$ cat src/rtl/led_pwm_bank.sv
// NUM_CH-channel PWM LED driver: shared prescaler and period counter, double-buffered
// duty registers reloaded at each period wrap, and a small register port with registered readback.
module led_pwm_bank #(
  parameter int NUM_CH        = 4,
  parameter int PWM_BITS      = 8,
  parameter int PRESCALE_BITS = 8,
  parameter int ACTIVE_LOW    = 1
) (
  input  logic              clk_i,
  input  logic              rst_ni,
  input  logic              wr_en_i,
  input  logic [3:0]        wr_addr_i,
  input  logic [31:0]       wr_data_i,
  input  logic [3:0]        rd_addr_i,
  output logic [31:0]       rd_data_o,
  output logic [NUM_CH-1:0] pwm_out_o,
  output logic              period_tick_o
);

  localparam int              DW        = PWM_BITS + 1;
  localparam logic            INV       = (ACTIVE_LOW != 0);
  localparam logic [3:0]      CTRL_ADDR = 4'(NUM_CH);
  localparam logic [NUM_CH-1:0] IDLE_LVL = {NUM_CH{INV}};

  logic [DW-1:0]            shadow_q [NUM_CH];
  logic [DW-1:0]            shadow_d [NUM_CH];
  logic [DW-1:0]            active_q [NUM_CH];
  logic [DW-1:0]            active_d [NUM_CH];
  logic                     enable_q, enable_d;
  logic [PRESCALE_BITS-1:0] prescale_q, prescale_d;
  logic [PRESCALE_BITS-1:0] pre_cnt_q, pre_cnt_d;
  logic [PWM_BITS-1:0]      pwm_cnt_q, pwm_cnt_d;
  logic [NUM_CH-1:0]        pwm_out_q, pwm_out_d;
  logic [31:0]              rd_data_q, rd_data_d;
  logic [NUM_CH-1:0]        on_w;
  logic                     tick;
  logic                     wrap;
  logic                     ctrl_wr;

  assign ctrl_wr = wr_en_i && (wr_addr_i == CTRL_ADDR);
  assign tick    = enable_q && (pre_cnt_q == prescale_q);
  assign wrap    = tick && (pwm_cnt_q == {PWM_BITS{1'b1}});

  // Compare on DW bits so a duty of 2^PWM_BITS or more is permanently on.
  for (genvar gi = 0; gi < NUM_CH; gi++) begin : g_cmp
    assign on_w[gi] = enable_q && ({1'b0, pwm_cnt_q} < active_q[gi]);
  end

  always_comb begin
    enable_d   = enable_q;
    prescale_d = prescale_q;
    if (ctrl_wr) begin
      enable_d   = wr_data_i[0];
      prescale_d = wr_data_i[PRESCALE_BITS:1];
    end

    for (int i = 0; i < NUM_CH; i++) begin
      shadow_d[i] = shadow_q[i];
      active_d[i] = active_q[i];
      if (wr_en_i && (wr_addr_i == 4'(i))) shadow_d[i] = wr_data_i[PWM_BITS:0];
      // Reload uses the pre-write shadow, so a write landing on the wrap waits a period.
      if (!enable_q || wrap) active_d[i] = shadow_q[i];
    end

    pre_cnt_d = '0;
    pwm_cnt_d = '0;
    if (enable_q) begin
      if (tick) begin
        pwm_cnt_d = pwm_cnt_q + 1'b1;
      end else begin
        pre_cnt_d = pre_cnt_q + 1'b1;
        pwm_cnt_d = pwm_cnt_q;
      end
    end

    // Disabling forces the pins inactive at the same edge that clears enable.
    pwm_out_d = (enable_d ? on_w : '0) ^ IDLE_LVL;

    rd_data_d = '0;
    if (rd_addr_i == CTRL_ADDR) rd_data_d = 32'({prescale_q, enable_q});
    for (int i = 0; i < NUM_CH; i++) begin
      if (rd_addr_i == 4'(i)) rd_data_d = 32'(shadow_q[i]);
    end
  end

  always_ff @(posedge clk_i or negedge rst_ni) begin
    if (!rst_ni) begin
      for (int i = 0; i < NUM_CH; i++) begin
        shadow_q[i] <= '0;
        active_q[i] <= '0;
      end
      enable_q   <= 1'b0;
      prescale_q <= '0;
      pre_cnt_q  <= '0;
      pwm_cnt_q  <= '0;
      pwm_out_q  <= IDLE_LVL;
      rd_data_q  <= '0;
    end else begin
      for (int i = 0; i < NUM_CH; i++) begin
        shadow_q[i] <= shadow_d[i];
        active_q[i] <= active_d[i];
      end
      enable_q   <= enable_d;
      prescale_q <= prescale_d;
      pre_cnt_q  <= pre_cnt_d;
      pwm_cnt_q  <= pwm_cnt_d;
      pwm_out_q  <= pwm_out_d;
      rd_data_q  <= rd_data_d;
    end
  end

  assign pwm_out_o     = pwm_out_q;
  assign rd_data_o     = rd_data_q;
  assign period_tick_o = wrap;

endmodule

$ cat config.mk
export PLATFORM = ihp-sg13g2
export DESIGN_NAME = led_pwm_bank
export DESIGN_NICKNAME = d
export VERILOG_FILES = /design/src/rtl/led_pwm_bank.sv
export SDC_FILE = /design/constraint.sdc
export NUM_CORES = 1
export LEC_CHECK = 0
export BUFFER_PORTS_ARGS = -buffer_cell sg13g2_buf_2
export CAP_MARGIN = 20
export CORE_UTILIZATION = 45
export DETAILED_ROUTE_END_ITERATION = 12
export PLACE_DENSITY = 0.65
export SYNTH_ARGS = -nofsm -noshare
export SYNTH_HDL_FRONTEND = slang
export SYNTH_SLANG_ARGS = --single-unit
$ cat constraint.sdc
create_clock -name clk_i -period 1.6 [get_ports clk_i]
set_input_delay 0.24 -clock clk_i [delete_from_list [all_inputs] [get_ports clk_i]]
set_output_delay 0.24 -clock clk_i [all_outputs]
set_load 0.05 [all_outputs]
==> results, run 1 <==
- The number of nets in the final layout is between 800 and 900.
- The ratio of final minimum period to clock period is a little over nine tenths.
- For the finished layout, the period the worst path requires is ~1600 ps.
- Counting the buffers created by CTS gives 17.
- The net switching component of the power is ~2000 uW.
- The measured slew at the worst slew-check pin is around 320 ps.
- The core footprint is approximately 24000 um^2.
- The proportion of layout cells with a drive suffix above 1 is 11.3%.
- The highest achievable clock rate is approximately 640 MHz.
- Measured along the x axis, the die boundary spans approximately 190 um.
- The starting density of the core is between 40% and 50%.
- The die is a little under 200 um tall.
- The kind of capture point of the worst setup path is an output pin.
- The reg-to-reg endpoint is active_q[2]$_DFFE_PN0P_.
- The number of global-route vias before repair was around 5200.
- Counting cells, the worst reg-to-reg path comes to 9.
- The detailed router finished its first iteration with approximately 450 violations.
- For this run, the detailed router's first-pass iteration total came to 5.
- Synthesis produced a netlist whose cell count is 651.
- The synthesized netlist occupies a cell area of approximately 11000 um^2.
- The top-level I/O count is 80.
- The top flip-flop cell by instance count after synthesis is sg13g2_dfrbpq_1.
- The checks that failed: fanout limit.
- The clock sink count is 110.
- Clock skew on the completed layout was measured at 5.01 ps.
- The number of max-fanout violations in the final report is 1.
- The largest fanout on the critical path is 2.
- Clock-pin slew was measured on the worst setup and hold paths at around 30 ps.
- The clock passes through at most 2 buffers.
- The die covers around 37000 um^2.
- The amount of wire on Metal3 after detailed routing is ~11000 um.
- The start point of the worst hold path is wr_data_i[6].
- The worst setup path is launched from a flop.
- The worst register-to-register path begins at pre_cnt_q[6]$_DFF_PN0_.
- The clock network latency to the later pin of the worst-skew pair is roughly 300 ps.
- By instance count, the leading cell after synthesis is sg13g2_dfrbpq_1.
- The static leakage is between 0.8 and 0.9 uW.
- The internal portion of total power is between 6000 and 7000 uW.
- The power density normalized to cell area is 697 nW/um^2.
- For this run, design rule violations remaining after detail routing come to 0.
- The clock network is responsible for around 26% of the overall power.
- For this run, the number of Yosys warnings is 1.
- The routed length on Metal2 is ~11000 um.
- At the worst endpoint, the required time is between 1000 and 1500 ps.
- Using the TritonRoute via totals, the vias-per-cell ratio works out to 6.95.
- The worst-case IR drop observed on VDD is 0.0142 V.
- The final total negative setup slack is 0 ps.
- Clock tree synthesis selected as its root buffer the cell sg13g2_buf_8.
- Measured against its own limit, the worst slew margin works out to 87.1%.
- The setup slack on the worst flop-to-flop path is between 100 and 150 ps.
- The number of max-cap violations is 0.
- The number of buffers and inverters on the critical path is 1.
- Global routing finished with a remaining overflow of 0.
- The H-tree was split into 4 levels.
- TritonCTS built the clock tree.
- The top cell type by area accounts for 47.9% of the synthesized area.
- The first global-routing pass estimated ~36000 um of wire.
- The overall fraction of global-route tracks in use is 8.37%.
- The count of vias placed by the detailed router is between 5000 and 6000.
- The highest cell delay on the worst timing path is approximately 220 ps.
- The worst min-delay path endpoint is shadow_q[24]$_DFFE_PN0P_.
- The design received a total of 0 well taps at floorplan.
- The arrival time reported for the critical path endpoint is ~1300 ps.
- Compared with the post-synthesis result, the final layout area differs by 10.4%.
- The critical path is of the reg2out type.
- In this run, synthesis produced a sequential element count of 110.
- Entering global routing, the biggest net connects 17 pins.
- The number of different library cells used by synthesis comes to 40.
- By area the synthesized netlist is led by sg13g2_dfrbpq_1 (48%), sg13g2_mux2_1 (7.3%), sg13g2_nand3_1 (4.6%).
- The number of hold buffers added after CTS was 0.
- Setup violations remaining at the end of the flow were counted as 0.
- The min-delay analysis places its worst path in the category in2reg.
- Counting instances, the worst hold path has a depth of 2.
- In this run the tool buffered the top-level ports with 33 buffer cells.
- The category of cells accounting for the largest share of critical-path delay is simple AND/OR/NAND/NOR gates.
- The row count is between 40 and 50.
- Combinational logic burns 16.4% of the power.
- Summing all placed instances gives a cell area of approximately 12000 um^2.
- Total power for the finished layout comes to about 8700 uW.
- The total count of max-transition violations in the final report was 0.
- The repair_antennas step left the layout with diodes totalling 0.
- Ranked by instance count, the synthesized netlist is headed by sg13g2_dfrbpq_1 (110), sg13g2_nand3_1 (57), sg13g2_nand2_1 (55).
- The setup slack after layout is between 40 and 50 ps.
- Once detail routing completed, the nets flagged for antenna violations numbered 0.
- The number of hold violations in the final report is 0.
- In this run switching power makes up between 20% and 30% of total power.
- The critical path's slowest cell is sg13g2_and4_2.
- The most area-hungry cell type in the Yosys netlist is sg13g2_dfrbpq_1.
- The average cell area after synthesis is 17.3 um^2.
- The run finished, with violations left.
- The area of all placed cells without fillers is roughly 12000 um^2.
- The final routed wirelength across all metal layers is ~23000 um.
- At the end of routability-driven placement, the weighted congestion stood at about 0.53.
- The number of antenna violations at the first check in global routing is 0.
- Sequential cells account for 57.7% of the total power.
- Setup repair after global routing could not meet its margin everywhere.
- The share of the Yosys chip area taken by registers is a little under half.
- The pre-CTS setup slack is 190 ps.
- After detailed routing, the Metal4 layer carries around 1000 um of wire.
- The half-perimeter wire length after placement is 17900 um.
- After detailed routing, the average wire length per cell comes to ~30 um.
- The signal on the critical path passes through xnor2_1, and4_2, nand4_1, nor3_2, buf_8.
power by group through the flow:
stage,Combinational (uW),Clock (uW),Sequential [uW]
2_1_floorplan,1060,0,4890
3_3_place_gp,1320,0,5010
3_5_place_dp,1360,0,5030
4_1_cts,1370,2280,5000
5_1_grt,1570,2380,5070
6_report,1420,2240,5000
state kept, by name (all words and copies together) (netlist names):
register / flops
pre_cnt_q: 8
pwm_out_o: 4
pwm_cnt_q: 8
shadow_q: 36
prescale_q: 8
enable_q: 1
rd_data_o: 9
active_q: 36
layout by cell type (no fill, tap or decap), drive strengths merged:
master,n
nor3,4
nand3,57
and3,4
nor2,17
or4,1
nand2b,11
dfrbpq,110
nand4,43
inv,26
or3,4
nor4,39
a22oi,23
xor2,5
xnor2,15
buf,166
tielo,23
o21ai,17
a21o,2
and2,5
mux2,45
nand3b,6
nor2b,15
a221oi,7
and4,6
or2,2
nand2,55
a21oi,54
cell type report:
class	instances	area [um^2]
Multi-Input combinational cell	437	4770
Clock inverter	2	10.9
Tie cell	23	167
Inverter	24	138
Timing Repair Buffer	149	1180
Fill cell	1358	12000
Sequential cell	110	5410
Clock buffer	17	749
routing by layer:
layer / global-route usage, % / part of all wire, % / up-vias
Metal1: - / - / 2630
Metal5: 0 / 0 / -
Metal2: 20.2 / 49 / 2470
Metal3: 13.6 / 46 / 195
Metal4: 0.371 / 4.5 / 0
per-stage QoR:
step / util [%] / cells / hold slack [ps]
2_1_floorplan: - / 673 / 268
3_3_place_gp: 47.3 / 730 / 280
3_5_place_dp: 47.3 / 730 / 285
4_1_cts: 50.5 / 750 / 159
5_1_grt: 50.9 / 762 / 161
6_report: 50.9 / 762 / 176
kinds of logic after synthesis:
logic type / count (synthesis) / share of synthesized area [%]
and+or+nand+nor: 269 / 23.3
DFF: 110 / 47.9
AOI/OAI and AO/OA: 103 / 9.22
buffers and inverters: 103 / 9.68
muxes: 45 / 7.26
xor gates and xnor gates: 20 / 2.58
other: 1 / 0.0645
how the worst max path moves through the flow:
stage / start / to / slack, ps / cells after the start
after detailed placement: prescale_q[5]$_DFFE_PN0P_ / active_q[20]$_DFFE_PN0P_ / 190 / 6
after floorplan: pre_cnt_q[0]$_DFF_PN0_ / period_tick_o / 160 / 5
after global placement: prescale_q[1]$_DFFE_PN0P_ / active_q[19]$_DFFE_PN0P_ / 220 / 6
final: prescale_q[0]$_DFFE_PN0P_ / period_tick_o / 40 / 5
after CTS: prescale_q[5]$_DFFE_PN0P_ / period_tick_o / 5 / 5
after global routing: pre_cnt_q[6]$_DFF_PN0_ / period_tick_o / -40 / 5
worst register-to-register path, delay by kind of cell, from the launching register on:
family                    cells  stage delay [ps]
AOI/OAI and AO/OA             1               90
buffers and inverters         4              550
and+or+nand+nor               3              380
DFF                           1              200
xor gates and xnor gates      1              120
repair_timing:
item | in CTS | in global routing
resized for setup | 6 | 7
pin swaps | 4 | 9
cloned | 0 | 0
setup endpoints to repair | 1 | 6
setup buffers | 1 | 12
Power figures use the tool's default switching activity.
==> run 2: changes to the inputs <==
==> constraint.sdc (replaced) <==
create_clock -name clk_i -period 1.5 [get_ports clk_i]
set_input_delay 0.225 -clock clk_i [delete_from_list [all_inputs] [get_ports clk_i]]
set_output_delay 0.225 -clock clk_i [all_outputs]
set_load 0.05 [all_outputs]
==> run 2 against run 1 <==
Against the previous run:
- the flow finishes with violations (fanout limit, setup timing)
- first-iteration DRC count fell by 14%
- combinational power increased by 12%
- flip-flop and latch count did not move
- routed wire length is 1.9% higher
- clock skew barely moved
- register-to-register slack lost 70 ps
- final area up 2.2%
- clock power grew 8%
- critical path type unchanged
- critical endpoint unchanged
- largest power group unchanged
- highest routed layer is now Metal5
==> results, run 2 (same netlist as run 1, synthesis figures left out) <==
- The detailed-routing iteration count for the pre-antenna-repair pass is 4.
- Relative to the synthesized area, the layout overhead comes to 12.9%.
- The average via count per standard cell is roughly 6.9.
- 0 antenna diodes ended up in the layout.
- The class of the most critical setup path is reg2out.
- The start point of the worst hold path is wr_data_i[1].
- The tree is rooted in a sg13g2_buf_8.
- The flow ran to the end, but the final reports show violations.
- The chip width is roughly 190 um.
- The maximum vdd ir drop is approximately 0.014 V.
- Summing all flip-flop and latch instances after layout gives 5410 um^2.
- The total congestion overflow is 0.
- The most frequent standard cell in the layout excluding fill and tap cells is sg13g2_buf_1.
- The startpoint type of the worst setup path is a flop.
- Entering global routing, the biggest net connects 17 pins.
- The amount of wire on Metal3 after detailed routing is 10400 um.
- Summing all multi-input logic gate instances after layout gives 4890 um^2.
- The total DRC errors in the routed layout is 0.
- The number of max-fanout violations in the final report is 1.
- STA puts the critical path data arrival time at 1280 ps.
- The checks that failed: fanout limit, setup timing.
- The proportion of layout cells with a drive suffix above 1 is 15.5%.
- The layout has 1369 filler cells.
- After detailed placement, the total cell area comes to roughly 12000 um^2.
- The number of max-cap violations is 0.
- The relative max-transition margin is a little under nine tenths.
- Hold timing on the final database bottoms out at a slack of ~150 ps.
- The static leakage is 0.803 uW.
- The highest cell delay on the worst timing path is 210 ps.
- In this run the deepest clock path goes through 2 buffers.
- The first routing iteration left roughly 380 violations.
- The quantity of I/O buffers inserted on ports is 33.
- Counting every sink on the clock net gives 110.
- The setup slack on the worst flop-to-flop path is ~70 ps.
- The die is 193 um tall.
- For this design, the slowest cell found on the critical path is sg13g2_dfrbpq_2.
- After detailed routing, the average wire length per cell comes to roughly 30 um.
- Routability-driven placement finished with a final weighted congestion of approximately 0.52.
- TritonCTS built the clock tree.
- The count of vias placed by the detailed router is ~5400.
- Setup slack on the critical path of the routed design comes to -3.23 ps.
- The count of buffering cells on the critical path with inverters included is 1.
- The number of hold violations in the final report is 0.
- Clock-pin slew was measured on the worst setup and hold paths at approximately 30 ps.
- The ratio of final minimum period to clock period is 100%.
- The power density normalized to cell area is approximately 730 nW/um^2.
- In this run the standard cell core region covers about 24000 um^2.
- Setup violations remaining at the end of the flow were counted as 1.
- The top-level I/O count is 80.
- The wire length of the first global-routing pass is ~36000 um.
- The H-tree level count is 4.
- Grouping stages by cell kind, the critical path spends the most delay in simple AND/OR/NAND/NOR gates.
- The critical register-to-register path startpoint is prescale_q[6]$_DFFE_PN0P_.
- The number of buffers added by the clock tree synthesis step is 17.
- The final routed wirelength across all metal layers is around 23000 um.
- The number of nets in the final layout is 818.
- The count of nets left with antenna violations after detail routing is 0.
- The routed length on Metal2 is ~12000 um.
- The clock network latency to the later pin of the worst-skew pair is about 300 ps.
- The starting density of the core is between 40 and 50%.
- Setup repair after global routing could not meet its margin everywhere.
- Walking the worst path, the cells encountered are xnor2_1, and4_2, nand4_1, nor3_2, buf_8.
- In the layout the commonest cells are sg13g2_buf_1 (103), sg13g2_dfrbpq_1 (99), sg13g2_nand3_1 (57).
- The smallest clock period supported by the final layout is computed as ~1500 ps.
- The number of global-route vias before repair is ~5200.
- After legalization and detailed placement, the total HPWL measured roughly 18000 um.
- The overall fraction of global-route tracks in use is between 8 and 9%.
- The largest fanout on the critical path is 5.
- The area of all placed cells without fillers is 12700 um^2.
- The required arrival time at the worst endpoint is between 1000 and 1500 ps.
- Across the routed clock network, the largest skew measured is about 4.9 ps.
- The floorplan die area is between 30000 and 40000 um^2.
- At the pin with the least slew margin, the transition time is roughly 350 ps.
- The final total negative setup slack is -3.23 ps.
- Based on the critical path, the design can be clocked at up to about 670 MHz.
- The total design power is 9330 uW.
- The total count of max-transition violations in the final report is 0.
- Detailed routing placed a total of about 1400 um of wire on Metal4.
- The min-delay analysis places its worst path in the category in2reg.
- The row count is just over 40.
- The worst setup path startpoint is pre_cnt_q[1]$_DFF_PN0_.
- The number of antenna violations at the first check in global routing is 0.
- The kind of capture point of the worst setup path is an output pin.
- The flow inserted 0 tap cells.
[run 2: final cells by class]
type                    instances  area share (%)
tie cells                      23            1.31
repair buffers                162            10.5
flip-flops and latches        110            42.6
clock buffers                  17            5.90
clock inverters                 2          0.0857
inverters                      24            1.09
multi-input cells             437            38.5
[run 2: path summary, 6_finish.rpt]
kind                                            endpoint  cells after the start
min in group asynchronous       shadow_q[19]$_DFFE_PN0P_                      1
worst max register to register  active_q[29]$_DFFE_PN0P_                     10
worst min-delay path            shadow_q[19]$_DFFE_PN0P_                      2
worst min register to register  active_q[18]$_DFFE_PN0P_                      2
max in group asynchronous         pwm_out_o[1]$_DFF_PN1_                      3
worst max-delay path                       period_tick_o                      5
[run 2: routing by layer]
| layer | track usage, % | up-vias | part of all wire, % |
|---|---|---|---|
| Metal1 | - | 2656 | - |
| Metal3 | 13.5 | 249 | 45 |
| Metal4 | 0.251 | 2 | 5.9 |
| Metal5 | 0 | - | 0.017 |
| Metal2 | 20.7 | 2449 | 49 |
[run 2: metrics by stage]
step	worst slack (ps)	util, %	std cells
after global routing	-151	52.1	775
after detailed placement	97.6	47.5	736
after floorplan	73.2	-	673
final	-3.23	52.1	775
after global placement	124	47.5	736
after CTS	-57.0	51.2	769
[run 2: worst reg2reg max path, delay by kind of cell, from the launching register on]
kind                   cells  stage delay [ps]
buffers and inverters      5              540
XOR/XNOR                   1              120
flip-flops                 1              190
AND/OR/NAND/NOR            3              370
AO/OA/AOI/OAI              1              100
[run 2: power by group]
part	total [uW]	internal, uW	switching, uW
Clock	2410	1600	808
Sequential	5330	4910	420
Combinational	1590	655	938
[run 2: timing repair]
action	CTS	global route
hold buffers	0	0
setup buffers	14	6
gates resized for setup	15	27
pin swaps	11	4
endpoints found under the setup margin	1	24
endpoints found under the hold margin	0	0
==> run 3: changes to the inputs <==
==> constraint.sdc (replaced) <==
create_clock -name clk_i -period 1.5 [get_ports clk_i]
set_input_delay 0.375 -clock clk_i [delete_from_list [all_inputs] [get_ports clk_i]]
set_output_delay 0.375 -clock clk_i [all_outputs]
set_load 0.05 [all_outputs]
==> run 3 against run 2 <==
Against the previous run:
- the flow still finishes with violations (fanout limit, setup timing)
- non-clock buffer count fell by 6
- setup slack got worse by 180 ps
- first-iteration DRC count fell by 5.5%
- critical path depth did not move
- sequential share of layout area fell by 0.60 points
- critical endpoint unchanged
- largest cell class unchanged
- highest routed layer is now Metal4
==> results, run 3 (same netlist as run 1, synthesis figures left out) <==
- In the routed layout, each cell is associated on average with a via count of 6.82.
- STA classifies the critical path endpoint as an output pin.
- The total count of max-transition violations in the final report came to 0.
- From synthesis to final layout, the design area changed by 14.5%.
- Buffers inserted during clock tree synthesis total 17.
- The power density normalized to cell area is 731 nW/um^2.
- Summed over all layers, the global routing overflow is 0.
- The TritonCTS clock tree is done.
- The top-level I/O count is 80.
- In the final routing, the length of wire on Metal2 measures ~12000 um.
- Setup repair after global routing could not meet its margin everywhere.
- The critical path goes through xnor2_1, and4_2, nand4_1, nor3_2, buf_8.
- The number of antenna violations at the first check in global routing is 0.
- The class of the most critical setup path is reg2out.
- Measured along the y axis, the die boundary spans 193 um.
- The detailed-routing iteration count for the pre-antenna-repair pass is 5.
- The ratio of final minimum period to clock period is 112%.
- The analysis attributes to cell leakage a power of between 0.8 and 0.9 uW.
- The clock input transition at the sequential cells of the worst setup and hold paths is approximately 30 ps.
- The worst setup path is launched from a flop.
- In the final timing run, aggregate negative setup slack is -248 ps.
- The detailed-routed wire length on Metal4 is 1130 um.
- The highest achievable clock rate is 593 MHz.
- Entering global routing, the biggest net connects 17 pins.
- After detailed placement, the total cell area comes to 11600 um^2.
- Detailed placement finished with a half-perimeter wire length of between 15000 and 20000 um.
- The row count is 41.
- The run finished, with violations left.
- The share of power burned in registers is 56.5%.
- The core footprint is roughly 24000 um^2.
- The routability congestion estimate from global placement is about 0.55.
- The buffer levels on the longest clock path is 2.
- Leaving out fill and tap cells, the most frequent cell in the layout is sg13g2_dfrbpq_1.
- The diode insertion count for antenna repair is 0.
- The later pin in the worst-skew pair is clocked with a latency of 310 ps.
- The number of design-rule violations left by the first detailed-router iteration is between 300 and 400.
- The internal power of the cells totals approximately 7000 uW.
- The checks that failed: fanout limit, setup timing.
- In the final layout, the multi-input gates occupy ~5000 um^2.
- The starting density of the core is 46.1%.
- The final route contains approximately 5200 vias.
- The count of buffering cells on the critical path with inverters included is 1.
- Counting every sink on the clock net gives 110.
- The number of max-cap violations is 0.
- The H-tree level count is 4.
- Wires add up to about 23000 um.
- The number of hold violations in the final report is 0.
- The net switching component of the power is approximately 2200 uW.
- The category of cells accounting for the largest share of critical-path delay is simple AND/OR/NAND/NOR gates.
- At the worst endpoint, the arrival time is between 1000 and 1500 ps.
- The sequential cells in the finished layout cover a total of ~5400 um^2.
- At the pin with the least slew margin, the transition time is 235 ps.
- The largest single stage delay on the critical path is roughly 240 ps.
- At the end of the flow, the number of nets in the layout was around 810.
- The critical path's slowest cell is sg13g2_and4_2.
- The chip width is between 150 and 200 um.
- The worst pin sits at a relative slew slack of 90.6%.
- The worst-case hold slack is around 290 ps.
- The count of nets left with antenna violations after detail routing is 0.
- The routed design uses between 10000 and 15000 um of Metal3 wire.
- In the layout the commonest cells are sg13g2_dfrbpq_1 (100), sg13g2_buf_1 (90), sg13g2_nand3_1 (57).
- After filler insertion, the fill cell instance count of the layout stands at ~1300.
- The clock network accounts for 25.6% of the total power.
- The path class of the tightest hold or removal check is reg2reg.
- Across the routed clock network, the largest skew measured is about 13 ps.
- The total DRC errors in the routed layout is 0.
- The overall fraction of global-route tracks in use is 8.36%.
- The switching portion of total power is between 20% and 30%.
- After routing the design area is between 10000 and 15000 um^2.
- The share of total power in combinational logic is around 18%.
- The proportion of layout cells with a drive suffix above 1 is about 18%.
- IR analysis of the VDD net gives a maximum drop of 0.0148 V.
- The number of max-fanout violations in the final report came to 1.
- The wire length of the first global-routing pass is approximately 35000 um.
- The routed length per placed instance is about 30 um.
- The routed design could run at a clock period as short as around 1700 ps.
- For this run, the number of standard cells in the final layout without fillers is between 700 and 800.
- The total of endpoints with negative setup slack in the final report is 2.
- The flow inserted 0 tap cells.
- The floorplan die area is around 37000 um^2.
- The root buffer cell chosen for the clock tree is sg13g2_buf_8.
- For the worst setup path, the data required time is ~1100 ps.
- The quantity of I/O buffers inserted on ports is 33.
- Across all setup checks in the final design, the least slack found is -185 ps.
- The number of placed instances, taps included, is 733.
- Along the worst path, the maximum fanout reaches 3.
- The number of global-route vias before repair came to 5187.
[run 3: repair_timing]
action | in CTS | in global routing
setup buffers | 14 | 10
resized for setup | 19 | 38
cloned | 0 | 0
setup endpoints to repair | 1 | 46
hold buffers | 0 | 0
pin swaps | 18 | 10
[run 3: cell type report]
type | instances | area share, %
Clock buffer | 17 | 5.82
Clock inverter | 2 | 0.0845
Inverter | 24 | 1.07
Multi-Input combinational cell | 437 | 38.6
Sequential cell | 110 | 42.0
Tie cell | 23 | 1.30
Timing Repair Buffer | 156 | 11.1
[run 3: worst reg2reg max path: cells and delay by family (launching register included)]
| family | cells | stage delay, ps |
|---|---|---|
| DFF | 1 | 190 |
| xor gates and xnor gates | 1 | 150 |
| AOI/OAI and AO/OA | 1 | 110 |
| buffers and inverters | 5 | 610 |
| and+or+nand+nor | 3 | 390 |
[run 3: final timing paths]
path / to / slack (ps) / cells past startpoint / start
min in group asynchronous: shadow_q[10]$_DFFE_PN0P_ / 420 / 2 / rst_ni
worst max register to register: active_q[22]$_DFFE_PN0P_ / -60 / 10 / prescale_q[1]$_DFFE_PN0P_
worst max-delay path: period_tick_o / -190 / 5 / prescale_q[1]$_DFFE_PN0P_
max in group asynchronous: pwm_cnt_q[7]$_DFFE_PN0P_ / 720 / 3 / rst_ni
worst min-delay path: active_q[9]$_DFFE_PN0P_ / 290 / 2 / active_q[9]$_DFFE_PN0P_
worst min register to register: active_q[9]$_DFFE_PN0P_ / 290 / 2 / active_q[9]$_DFFE_PN0P_
[run 3: per-stage QoR]
| stage | setup WS, ps | power (uW) | util [%] |
|---|---|---|---|
| final | -185 | 9410 | 52.8 |
| after global routing | -274 | 9780 | 52.8 |
| after CTS | -165 | 9320 | 51.5 |
| after detailed placement | 80.9 | 6820 | 47.7 |
| after global placement | 86.8 | 6760 | 47.7 |
| after floorplan | 111 | 6350 | - |
[run 3: power groups by stage]
stage / clock [uW] / sequential [uW] / combinational, uW
2_1_floorplan: 0 / 5220 / 1130
3_3_place_gp: 0 / 5320 / 1440
3_5_place_dp: 0 / 5340 / 1480
4_1_cts: 2440 / 5320 / 1570
5_1_grt: 2560 / 5390 / 1840
6_report: 2400 / 5320 / 1690
[run 3: routing by layer]
metal | global-route usage (%) | up-vias | part of all wire [%]
Metal5 | 0 | - | 0
Metal2 | 20.5 | 2396 | 50
Metal4 | 0.275 | 0 | 4.9
Metal3 | 13.4 | 216 | 45
Metal1 | - | 2636 | -
